$ cat src/rtl/wallace_reduce_pipe.sv
// wallace_reduce_pipe: CSA-tree reduction of four radix-4 Booth partial-product rows
// and a final carry-propagate add, in a 2-stage valid/ready pipeline.
module wallace_reduce_pipe #(
    parameter int PP_W = 9,
    parameter int P_W  = 16
) (
    input  logic            clk,
    input  logic            rst_n,
    input  logic            flush,
    input  logic            in_valid,
    output logic            in_ready,
    input  logic [PP_W-1:0] PP1,
    input  logic [PP_W-1:0] PP2,
    input  logic [PP_W-1:0] PP3,
    input  logic [PP_W-1:0] PP4,
    input  logic [3:0]      sign,
    output logic            out_valid,
    input  logic            out_ready,
    output logic [P_W-1:0]  product
);
    logic [P_W-1:0] r0, r1, r2, r3, sv;
    logic [P_W-1:0] l1_s, l1_c, l2_s, l2_c, l3_s, l3_c;
    logic [P_W-1:0] s1_sum, s1_carry;
    logic           s1_valid, s1_adv, s2_adv;
    // Each row's MSB is inverted; the constant -sum(2^(8+2i)) = 0xAB00 that this leaves
    // is folded into row 0's upper bits together with its own inverted MSB.
    always_comb begin
        r0 = {5'b10101, ~PP1[PP_W-1], PP1[PP_W-1], PP1[PP_W-1], PP1[PP_W-2:0]};
        r1 = {5'b0, ~PP2[PP_W-1], PP2[PP_W-2:0], 2'b0};
        r2 = {3'b0, ~PP3[PP_W-1], PP3[PP_W-2:0], 4'b0};
        r3 = {1'b0, ~PP4[PP_W-1], PP4[PP_W-2:0], 6'b0};
        sv = {9'b0, sign[3], 1'b0, sign[2], 1'b0, sign[1], 1'b0, sign[0]};
        l1_s = r0 ^ r1 ^ r2;
        l1_c = ((r0 & r1) | (r0 & r2) | (r1 & r2)) << 1;
        l2_s = l1_s ^ l1_c ^ r3;
        l2_c = ((l1_s & l1_c) | (l1_s & r3) | (l1_c & r3)) << 1;
        // Column 6 is five bits deep, so the sign vector enters a third 3:2 level.
        l3_s = l2_s ^ l2_c ^ sv;
        l3_c = (l2_s & l2_c) | (l2_s & sv) | (l2_c & sv);
    end
    assign s2_adv   = !out_valid || out_ready;
    assign s1_adv   = !s1_valid || s2_adv;
    assign in_ready = s1_adv || flush;
    always_ff @(posedge clk or negedge rst_n) begin
        if (!rst_n) begin
            s1_valid  <= 1'b0;
            out_valid <= 1'b0;
            s1_sum    <= '0;
            s1_carry  <= '0;
            product   <= '0;
        end else begin
            if (flush) begin
                s1_valid  <= 1'b0;
                out_valid <= 1'b0;
            end else begin
                if (s1_adv) s1_valid <= in_valid;
                if (s2_adv) out_valid <= s1_valid;
            end
            if (s1_adv && in_valid) begin
                s1_sum   <= l3_s;
                s1_carry <= l3_c;
            end
            if (s2_adv && s1_valid) product <= s1_sum + (s1_carry << 1);
        end
    end
endmodule

$ cat config.mk
export PLATFORM = ihp-sg13g2
export DESIGN_NAME = wallace_reduce_pipe
export DESIGN_NICKNAME = d
export VERILOG_FILES = /design/src/rtl/wallace_reduce_pipe.sv
export SDC_FILE = /design/constraint.sdc
export NUM_CORES = 1
export LEC_CHECK = 0
export ABC_CLOCK_PERIOD_IN_PS = 2800
export BUFFER_PORTS_ARGS = -buffer_cell sg13g2_buf_2
export CORE_MARGIN = 30
export CORE_UTILIZATION = 45
export DETAILED_ROUTE_END_ITERATION = 10
export GPL_TIMING_DRIVEN = 0
export PLACE_DENSITY = 0.68
export SYNTH_ARGS = -nofsm -noshare
export SYNTH_HDL_FRONTEND = slang
export SYNTH_SLANG_ARGS = --single-unit
$ cat constraint.sdc
create_clock -name clk -period 2.8 [get_ports clk]
set_input_delay 0.14 -clock clk [delete_from_list [all_inputs] [get_ports clk]]
set_output_delay 0.14 -clock clk [all_outputs]
set_load 0.005 [all_outputs]
==> results.txt, run 1 <==
The distinct cell type count after synthesis is 27. The die boundary width came out at about 170 um. The via count of the first global-routing pass is 2,803.

The yosys synthesis warning count came out at 1. The worst setup path is launched from a flip-flop. The number of gates resized after CTS came out at 0. The via-per-instance ratio came out at roughly 5.8. The count of nets left with antenna violations after detail routing came out at 0. The run finished with clean final reports. The clock tree synthesis step divided the H-tree into 3 levels. Walking the worst path, the cells encountered are and3_2 -> o21ai_1 -> a221oi_1 -> o21ai_1 -> a221oi_1 -> o21ai_1 -> a21oi_2 -> a21oi_2 -> nor4_2. The number of hold buffers added after cts came out at 0. Headroom to the max-slew limit came out at between 80% and 90%.

The post-route cell area came out at ~6400 um2. The buffer cell driving the clock tree root is sg13g2_buf_4. The number of cells on the critical path came out at 9.

Leaving out fill and tap cells, the most frequent cell in the layout is sg13g2_buf_2. The worst endpoint required time came out at just under 3000 ps. The count of standard-cell rows is 29. The design received a total of 0 well taps at floorplan. The number of max-fanout violations in the final report is 0.

The top-area cell type share of the netlist area is between 40% and 50%. The initial antenna violation count is 0. The maximum net fanout on the critical path came out at 5. The largest incremental delay on the critical path came out at ~360 ps. The total nets after synthesis came out at 413.

The hold violation total from the final report is 0. From synthesis to final layout, the design area changed by 15.1%. IR analysis of the VDD net gives a maximum drop of just under 6 mV. Wires add up to ~11,000 um. For this run, the register share of the synthesized area comes to between 40% and 50%. The type of the setup path with the least slack is flip-flop to flip-flop.

Averaged over all synthesized cells, the footprint is 15.2 um2. Setup violations remaining at the end of the flow were counted as 0. Once the floorplan was initialized, standard cells occupied a little under half of the core.

The post-layout net count is around 500. The pre-antenna-repair detailed-routing pass consisted of 4 iterations. The number of instances in the synthesized netlist came out at 368. The classification of the worst-slack hold path is input pin to flip-flop. The maximum operating frequency came out at between 0.5 and 0.6 GHz. The number of sinks driven by the clock tree is 47.

The final-layout worst hold slack came out at about 25 ps. The netlist area before placement is 5590 um2. The area of the core is around 12,000 um2. The post-detailed-route wirelength per cell is around 24 um.

The final worst clock skew is between 4 and 5 ps. The clock period minus worst slack is ~1800 ps. The clock insertion delay at the later pin of the skew report is about 240 ps.

In this run the tool buffered the top-level ports with 61 buffer cells. In this run the deepest clock path goes through 2 buffers. The number of setup buffers added after CTS is 0.

The most prevalent standard cell on the critical path is sg13g2_o21ai_1. The die covers 29,400 um2. On the critical path the largest part of the delay comes from compound AO/OA/AOI/OAI gates. The ratio of cells with drive above 1 in the final layout came out at ~17%. At the worst endpoint, the arrival time is 1930 ps. sg13g2_dfrbpq_1 takes more of the synthesized area than any other cell. Counting instances, the worst hold path has a depth of 2.

The number of max-cap violations came out at 0. The cell area power density came out at ~300 nW/um2. The setup slack after layout is 966 ps. For this design the static power due to leakage is about 390 nW. After detailed placement, the design holds a cell count of 450. In the layout the commonest cells are 61 x sg13g2_buf_2, 58 x sg13g2_o21ai_1, 56 x sg13g2_nand2_1, 56 x sg13g2_xnor2_1, 47 x sg13g2_dfrbpq_1.

The DRC marker count from the first detailed-route iteration came out at 155. The sum of overflow across all layers after global routing is 0. Ranked by total cell area, the synthesized netlist is headed by sg13g2_dfrbpq_1 41%, sg13g2_xnor2_1 15%, sg13g2_o21ai_1 9.4%. The portion of the clock cycle consumed by the worst path in the final layout is between 60% and 70%. Setup repair after global routing left no endpoint under its margin.

Overall power consumption after layout is estimated at slightly below 2 mW. 0 antenna diodes ended up in the layout. The setup slack at placement came out at a little under 1000 ps. The number of non-filler instances in the completed layout is 460. The number of cell instances on the worst register-to-register path is 9. The final count of pins violating max slew is 0.

For the pin with the worst max-slew slack, the measured transition is ~380 ps. The worst setup path is captured at a flip-flop. Detailed placement finished with a half-perimeter wire length of roughly 9000 um. The final RePlAce weighted congestion came out at between 0.5 and 0.6. The total number of vias is approximately 2,700. The clock tree from TritonCTS is built. The pin count of the biggest net entering global routing is 9. After detailed placement, the total cell area comes to about 6300 um2.

The die boundary height came out at between 150 and 200 um. The layout has roughly 700 filler cells. 63 I/O pins were placed. The slowest stage of the critical path belongs to the cell sg13g2_a221oi_1. In the routed design, unresolved DRC markers number 0. After routing, the total negative slack on setup checks comes to 0 ps.

The synthesized flop and latch total is 47. The clock transition time at the flip-flop clock pins of the worst setup and hold paths is about 50 ps. Buffers inserted during clock tree synthesis total 9. The number of buffers and inverters on the critical path is 0.

The wire length of the first global-routing pass came out at ~17,000 um. In the global route stage, overall resource usage came out at 5.16%. Cells fill 52.9% of the core in the end.
==> power breakdown <==
group / internal, mW / switching, mW
sequential: 1.11 / 0.0777
combinational: 0.257 / 0.271
clock: 0.119 / 0.147
==> cell usage after synthesis (all sizes together) <==
library cell,count
a21o,13
and3,2
buf,14
xnor2,56
nor2,28
nand3,3
xor2,14
nor3,6
or2,5
inv,7
nor2b,3
o21ai,58
nand3b,1
mux2,5
a221oi,7
and2,7
nand2,56
or3,3
a21oi,21
nor4,4
nand2b,7
dfrbpq,47
a22oi,1
==> worst paths after layout <==
check,slack [ps],start,to
setup reg to reg,970,s1_sum[1],product[15]
hold reg to reg,280,product[10],product[10]
min in group asynchronous,260,rst_n,s1_sum[7]
max in group asynchronous,2230,rst_n,s1_carry[8]
setup / recovery,970,s1_sum[1],product[15]
hold / removal,30,flush,out_valid
==> worst reg2reg max path, stage delays in order, from the launching register on <==
cell             delay, ps
sg13g2_dfrbpq_1        220
sg13g2_and3_2          190
sg13g2_o21ai_1          60
sg13g2_a221oi_1        360
sg13g2_o21ai_1         140
sg13g2_a221oi_1        260
sg13g2_o21ai_1         140
sg13g2_a21oi_2         120
sg13g2_a21oi_2          90
sg13g2_nor4_2          130
==> layout make-up <==
| cell class | count | area [um2] | area share [%] |
|---|---|---|---|
| multi-input cells | 300 | 3150 | 48.9 |
| clock inverters | 1 | 5.44 | 0.0847 |
| plain buffers | 14 | 102 | 1.58 |
| flip-flops and latches | 47 | 2300 | 35.8 |
| clock buffers | 9 | 131 | 2.03 |
| inverters | 7 | 38.1 | 0.593 |
| repair buffers | 82 | 706 | 11.0 |
==> sequential cells by signal, summed over array words and instances (netlist names) <==
register and flops:
product 16, s1_sum 16, s1_carry 13, out_valid 1, s1_valid 1
==> layer usage <==
metal | global-route usage, % | wire length (um) | vias up
Metal1 | - | - | 1463
Metal2 | 12.6 | 5720 | 1197
Metal3 | 8.46 | 5040 | 23
Metal4 | 0 | 118 | 0
Metal5 | 0 | 0 | -
==> kinds of logic (layout without fill, tap and decap cells) <==
| kind of cell | count (synthesis) | count (layout) | share of synthesized area (%) |
|---|---|---|---|
| AOI/OAI and AO/OA | 100 | 100 | 18.0 |
| xor gates and xnor gates | 70 | 70 | 18.2 |
| buffers and inverters | 21 | 113 | 2.50 |
| DFF | 47 | 47 | 41.2 |
| muxes | 5 | 5 | 1.66 |
| and+or+nand+nor | 125 | 125 | 18.5 |
Power figures use the tool's default switching activity.
==> inputs of run 2 (changes only) <==
--- a/config.mk
+++ b/config.mk
@@ -5,13 +5,14 @@
 export SDC_FILE = /design/constraint.sdc
 export NUM_CORES = 1
 export LEC_CHECK = 0
-export ABC_CLOCK_PERIOD_IN_PS = 2800
+export ABC_AREA = 1
+export ABC_CLOCK_PERIOD_IN_PS = 1800
 export BUFFER_PORTS_ARGS = -buffer_cell sg13g2_buf_2
 export CORE_MARGIN = 30
 export CORE_UTILIZATION = 45
 export DETAILED_ROUTE_END_ITERATION = 10
 export GPL_TIMING_DRIVEN = 0
-export PLACE_DENSITY = 0.68
+export PLACE_DENSITY = 0.69
 export SYNTH_ARGS = -nofsm -noshare
 export SYNTH_HDL_FRONTEND = slang
 export SYNTH_SLANG_ARGS = --single-unit
==> constraint.sdc (replaced) <==
create_clock -name clk -period 1.8 [get_ports clk]
set_input_delay 0.09 -clock clk [delete_from_list [all_inputs] [get_ports clk]]
set_output_delay 0.09 -clock clk [all_outputs]
set_load 0.005 [all_outputs]
==> run 2 against run 1 <==
Effect of this change: worst setup slack got worse by 710 ps; die area fell by 4.4%; synthesized cell count rose by 5.4%; core utilization rose by 0.24 points; fmax rose by 19%; sequential power rose by 47%; global-route usage fell by 0.18 points; non-clock buffer count fell by 14; via count fell by 5.1%; critical path depth did not move.
==> results.txt, run 2 <==
The run finished with clean final reports. Setup violations remaining at the end of the flow were counted as 0. Internal power comes to roughly 2.2 mW.

The count of nets left with antenna violations after detail routing is 0. The critical path goes through nand2b_1 -> nor2_1 -> nor2_1 -> inv_1 -> buf_1 -> buf_1 -> buf_1 -> buf_2 -> a21oi_1. The maximum net fanout on the critical path came out at 8. The via count of the first global-routing pass came out at around 2,700. TritonCTS built the clock tree. The count of standard-cell rows came out at 28. Setup repair after global routing left no endpoint under its margin. The number of sinks driven by the clock tree is 47. The worst-case clock buffer depth is 2.

The cell area power density is between 400 and 500 nW/um2. The sequential fraction of design power came out at 61.0%. The worst ir drop on vdd is slightly above 5 mV. The slew of the pin with the lowest slew margin came out at around 250 ps. The synthesized design contains 47 register bits. Clock tree synthesis selected as its root buffer the cell sg13g2_buf_4. The most area-hungry cell type in the Yosys netlist is sg13g2_dfrbpq_1. The number of tap cells inserted is 0.

The die boundary width came out at 168 um. The final RePlAce weighted congestion is 0.516. The number of remaining DRC errors came out at 0.

Timing analysis after detailed placement gives a worst setup slack of between 150 and 200 ps. Clock tree synthesis inserted a total of 9 buffers. The final count of pins violating max slew is 0. In this run the vertical extent of the chip is 168 um. The starting density of the core is 46.0%.

The slowest stage of the critical path is the sg13g2_buf_1 cell. The critical path launch point type is a flip-flop. The hold violation total from the final report is 0.

The count of buffers from port buffering is 62. The total buffers and inverters traversed by the critical path came out at 5. The netlist area before placement is 5210 um2. The CTS H-tree depth is 3.

Leaving out fill and tap cells, the most frequent cells in the layout are 74 x sg13g2_nand2_1, 63 x sg13g2_buf_2, 54 x sg13g2_inv_1, 47 x sg13g2_dfrbpq_1, 46 x sg13g2_a21oi_1. The global router's overall resource usage is 4.98%. The sum of overflow across all layers after global routing is 0. After detailed routing, the total wire length is a little over 10,000 um. The initial antenna violation count is 0. The fraction of power consumed by combinational cells is between 20% and 30%.

The top-area cell type share of the netlist area is between 40% and 50%. The number of instances in the synthesized netlist came out at between 300 and 400. The worst path meets setup with approximately 260 ps of slack.

The pin count of the biggest net entering global routing is 9. The distinct cell type count after synthesis is 22. The number of buffers inserted to repair setup after CTS is 0. The tightest min-delay check is of the input pin to flip-flop type. The total power is roughly 2.9 mW. By area the synthesized netlist is led by sg13g2_dfrbpq_1 44%, sg13g2_nand2_1 10%, sg13g2_a21oi_1 8.0%. The global-route layer with the greatest usage is Metal2. The worst setup path is captured at a flip-flop. The area of the core came out at ~11,000 um2. STA puts the critical path data arrival time at roughly 1700 ps.

The first global-routing pass estimated about 16,000 um of wire. The clock period minus worst slack came out at 1540 ps. The sequential fraction of the synthesis area came out at between 40 and 50%. The most used flip-flop cell after synthesis is sg13g2_dfrbpq_1.

The switching power of the nets came out at 0.696 mW. For this run, the slowest stage of the critical path takes roughly 210 ps. The total negative slack for setup checks came out at 0 ps. The final-layout worst hold slack is between 30 and 40 ps.

The final worst clock skew is ~4.1 ps. After synthesis, the most frequently instantiated cells are 74 x sg13g2_nand2_1, 53 x sg13g2_inv_1, 47 x sg13g2_dfrbpq_1. The post-detailed-route wirelength per cell is between 20 and 25 um. The static leakage power is 350 nW. In this run switching power makes up about 24% of total power. The clock transition time at the flip-flop clock pins of the worst setup and hold paths came out at ~50 ps. The mean instance size in the synthesized netlist is around 13 um2. The global-route track usage on Metal2 is ~13%. The number of antenna repair diodes came out at 0. The number of max-fanout violations in the final report is 0. The Metal4 track utilization from global routing is 0.0949%. The worst endpoint required time is roughly 1900 ps. The yosys synthesis warning count came out at 1. In the final layout, the registers with the most flip-flops are product (16), s1_sum (16), s1_carry (13).

The critical path is of the flip-flop to flip-flop type. The most used standard cell by instance count after synthesis is sg13g2_nand2_1. The floorplan step defined a die boundary enclosing 28,100 um2. The post-layout net count came out at 520. The routing usage on Metal3 is under 10%. In the finished design, the share of the clock period the worst path needs comes to between 80% and 90%. Measured against its own limit, the worst slew margin works out to about nine tenths. The half-perimeter wire length after placement is about 8400 um. The cell class contributing the biggest share of worst-path delay is buffers and inverters.

The maximum operating frequency came out at between 0.6 and 0.7 GHz. The ratio of cells with drive above 1 in the final layout came out at a little under a fifth. The number of I/O pins is 63. The most prevalent standard cell on the critical path is sg13g2_buf_1. The first detailed-routing pass took 4 iterations. The via-per-instance ratio came out at 5.37.

The clock insertion delay at the later pin of the skew report came out at roughly 240 ps. The total number of vias is 2,547. Leaving out fill and tap cells, the most frequent cell in the layout is sg13g2_nand2_1. Across the run, the number of max-cap violations was 0. The area overhead of the layout relative to synthesis is 15.6%. When the netlist entered floorplanning its net count stood at about 430. The DRC marker count from the first detailed-route iteration is 97.

The portion of total power attributed to the clock network is between 10% and 20%.
==> run 2: logic make-up after synthesis <==
group	share of synthesized area, %
multiplexers	0.348
AND/OR/NAND/NOR	25.9
XOR/XNOR	8.36
buffers and inverters	6.51
flip-flops	44.2
AO/OA/AOI/OAI	14.7
==> run 2: power groups by stage <==
stage	Clock (mW)	Combinational, mW	Sequential, mW
5_1_grt	0.465	0.791	1.77
3_3_place_gp	0	0.682	1.76
3_5_place_dp	0	0.707	1.77
6_report	0.420	0.698	1.75
4_1_cts	0.427	0.711	1.75
2_1_floorplan	0	0.445	1.76
==> run 2: what timing repair did <==
item / CTS / global route
resized for setup: 0 / 1
endpoints found under the hold margin: 1 / 0
setup endpoints to repair: 0 / 1
hold buffers: 1 / 0
==> run 2: path summary, 6_finish.rpt <==
check                             from     endpoint  slack [ps]  cells after the start
hold reg to reg            product[14]  product[14]         290                      2
setup / recovery             out_valid  s1_carry[4]         260                      9
max in group asynchronous        rst_n  product[11]        1220                      3
min in group asynchronous        rst_n    s1_sum[5]         220                      2
setup reg to reg             out_valid  s1_carry[4]         260                      9
hold / removal                in_valid     s1_valid          40                      3
==> run 2: layout make-up <==
cell class              instances  area (um2)
fillers                       707        5310
multi-input cells             281        2570
flip-flops and latches         47        2300
repair buffers                 76         675
inverters                      54         296
clock buffers                   9         131
plain buffers                   6        43.5
clock inverters                 1        5.44
==> run 2: per-stage QoR <==
stage	area, um2	util [%]	cells
after global placement	5770	50.9	450
after detailed placement	5870	51.8	463
after global routing	6020	53.1	474
final	6020	53.1	474
after CTS	6020	53.1	474
after floorplan	5210	-	388
==> run 2: worst register-to-register path: cells and delay by family (launching register included) <==
kind	cells	stage delay, ps
AOI/OAI and AO/OA	1	100
DFF	1	190
and+or+nand+nor	3	270
buffers and inverters	5	870
==> run 2: metal layers <==
metal   vias up  wire [um]
Metal1     1433          -
Metal2     1088       5730
Metal3       24       4280
Metal4        2        104
Metal5        -         10
==> inputs of run 3 (changes only) <==
--- a/config.mk
+++ b/config.mk
@@ -8,6 +8,7 @@
 export ABC_AREA = 1
 export ABC_CLOCK_PERIOD_IN_PS = 1800
 export BUFFER_PORTS_ARGS = -buffer_cell sg13g2_buf_2
+export CORE_ASPECT_RATIO = 1.75
 export CORE_MARGIN = 30
 export CORE_UTILIZATION = 45
 export DETAILED_ROUTE_END_ITERATION = 10
==> run 3 against run 2 <==
Effect of this change: global-route usage decreased by 0.071 points; hold slack gained 19 ps; sequential share of layout area is 0.50 points lower; clock skew fell by 0.50 ps; via count is 2.6% lower; sequential cell count unchanged; largest cell class unchanged; fmax shrank 0.31%; final area rose by 1.3%; first-iteration DRC count decreased by 13%; clock-buffer cell count unchanged.
==> results.txt, run 3 (synthesis gave the netlist of run 2 again) <==
The number of hold buffers added after cts is 0. The die covers 28,600 um2. The run finished with clean final reports.

The number of antenna repair diodes came out at 0. The design draws around 3.1 mW. In this run the standard cell core region covers between 10,000 and 15,000 um2. The number of max-cap violations is 0. The half-perimeter wire length after placement is 8380 um.

Global routing consumed, over all layers together, under 10% of the routing resources. The static leakage power is around 350 nW. The area overhead of the layout relative to synthesis is 17.1%. Tap insertion was completed with 0 tapcells. The arrival time of the worst setup path is 1600 ps. The number of placed instances, taps included, is 465. The count of standard-cell rows came out at 37. The count of buffers from port buffering is 62. The initial antenna violation count came out at 0. The ratio of cells with drive above 1 in the final layout is 18.9%.

The clock period minus worst slack is 1550 ps. The worst-case clock buffer depth came out at 2. Of all nets on the critical path, the largest fanout is 8. The number of I/O pins is 63. The total wire length is 9910 um. The wire length of the first global-routing pass came out at ~16,000 um. Dividing total power by cell area gives a power density of between 500 and 600 nW/um2. The pin count of the biggest net entering global routing came out at 9. The portion of the clock cycle consumed by the worst path in the final layout came out at 85.9%. Clock tree synthesis inserted a total of 9 buffers. The commonest non-fill, non-tap cell in the layout is sg13g2_nand2_1. The worst ir drop on vdd is 3.73 mV.

Measured on the finished design, the core utilization comes to around 54%. Setup repair after global routing left no endpoint under its margin. The final RePlAce weighted congestion is between 0.5 and 0.6.

The starting density of the core is approximately 46%. In this run, the number of DRC markers left after iteration 0 of detailed routing was 84. The via count of the first global-routing pass came out at 2,483.

The final count of pins violating max slew came out at 0. The number of remaining DRC errors is 0. Prior to clock tree synthesis, the placed netlist has a worst setup slack of 133 ps.

The number of non-filler instances in the completed layout is between 400 and 500. The via-per-instance ratio came out at 5.22. The final route contains between 2,000 and 2,500 vias. The buffer cell driving the clock tree root is sg13g2_buf_8. The min-delay analysis places its worst path in the category input pin to flip-flop. The library cells used most frequently in the layout, excluding fill and tap cells, are 74 x sg13g2_nand2_1, 62 x sg13g2_buf_2, 53 x sg13g2_inv_1, 47 x sg13g2_dfrbpq_1, 46 x sg13g2_a21oi_1. In the final design database the tool counted 521 nets. The die is about 200 um tall.

Registers take 2300 um2. Measured along the x axis, the die boundary spans between 100 and 150 um. The total negative slack for setup checks came out at 0 ps.

The CTS H-tree depth is 3. The number of fill cells came out at 694. The critical path in this run is classified as flip-flop to flip-flop. The hold violation total from the final report came out at 0.

The kind of capture point of the worst setup path is a flip-flop. The number of max-fanout violations in the final report is 0. The number of detailed-routing iterations run before antenna repair came out at 4. The slew of the pin with the lowest slew margin came out at 229 ps. The final worst clock skew is between 3 and 4 ps. Clock-pin slew was measured on the worst setup and hold paths at approximately 30 ps. The area used by multi-input combinational logic is 2570 um2.

STA classifies the critical path startpoint as a flip-flop. The worst endpoint required time came out at around 1900 ps. After detailed routing, the average wire length per cell comes to 20.9 um. In the final layout, the registers with the most flip-flops are product (16), s1_sum (16), s1_carry (13). The later pin in the worst-skew pair is clocked with a latency of roughly 180 ps.

Based on the critical path, the design can be clocked at up to ~0.65 GHz. The final count of negative-setup-slack endpoints is 0. TritonCTS built the clock tree. In this run the remaining antenna-violating nets after routing total 0.

The setup slack after layout came out at about 250 ps. The sum of overflow across all layers after global routing is 0. In this run the tightest slew margin relative to its limit is roughly 91%. Clock tree synthesis found a total of 47 sinks.
[run 3: cell types whose count changed in the layout (fill, tap and decap cells not counted)]
cell	change
sg13g2_buf_1	+3
sg13g2_buf_2	-1
sg13g2_buf_4	-9
sg13g2_buf_8	+9
sg13g2_dlygate4sd3_1	-1
sg13g2_inv_1	-1
sg13g2_inv_2	+1
[run 3: through the flow]
step / hold WS, ps / instance area [um2]
detailed placement: 233 / 5880
finish: 54.6 / 6100
floorplan: 143 / 5210
global placement: 219 / 5770
global route: 41.8 / 6100
CTS: 43.4 / 6100
[run 3: report_power, final]
group,total [mW],switching (mW),internal [mW]
Clock,0.622,0.253,0.369
Sequential,1.75,0.0769,1.68
Combinational,0.684,0.368,0.316
[run 3: critical path, cell delays in order (launching register included)]
cell             delay (ps)
sg13g2_dfrbpq_1         180
sg13g2_nand2b_1         100
sg13g2_nor2_1           120
sg13g2_nor2_1           100
sg13g2_inv_2            120
sg13g2_buf_1            130
sg13g2_buf_1            190
sg13g2_buf_1            150
sg13g2_buf_1            210
sg13g2_a21oi_1          110
[run 3: worst paths after layout]
check	start	endpoint	slack, ps	cells after the start
setup / recovery	out_valid	s1_carry[10]	250	9
hold / removal	flush	out_valid	50	2
setup reg to reg	out_valid	s1_carry[10]	250	9
hold reg to reg	s1_sum[15]	s1_sum[15]	290	1
max in group asynchronous	rst_n	out_valid	1220	3
min in group asynchronous	rst_n	s1_sum[14]	290	2
[run 3: cell type report]
cell class,count,area share [%]
Clock inverter,1,0.0892
Multi-Input combinational cell,281,42.1
Inverter,54,4.88
Sequential cell,47,37.7
Buffer,6,0.714
Timing Repair Buffer,77,11.0
Clock buffer,9,3.48
[run 3: what timing repair did]
item / in CTS / in global routing
setup endpoints to repair: 0 / 6
setup buffers: 0 / 0
gates resized for setup: 0 / 1
[run 3: routing by layer]
metal	wire length (um)	share of wire, %	vias up	GRT usage, %
Metal3	3990	40	28	7.10
Metal2	5750	58	1025	13.1
Metal5	0	0	-	0
Metal1	-	-	1428	-
Metal4	167	1.7	0	0
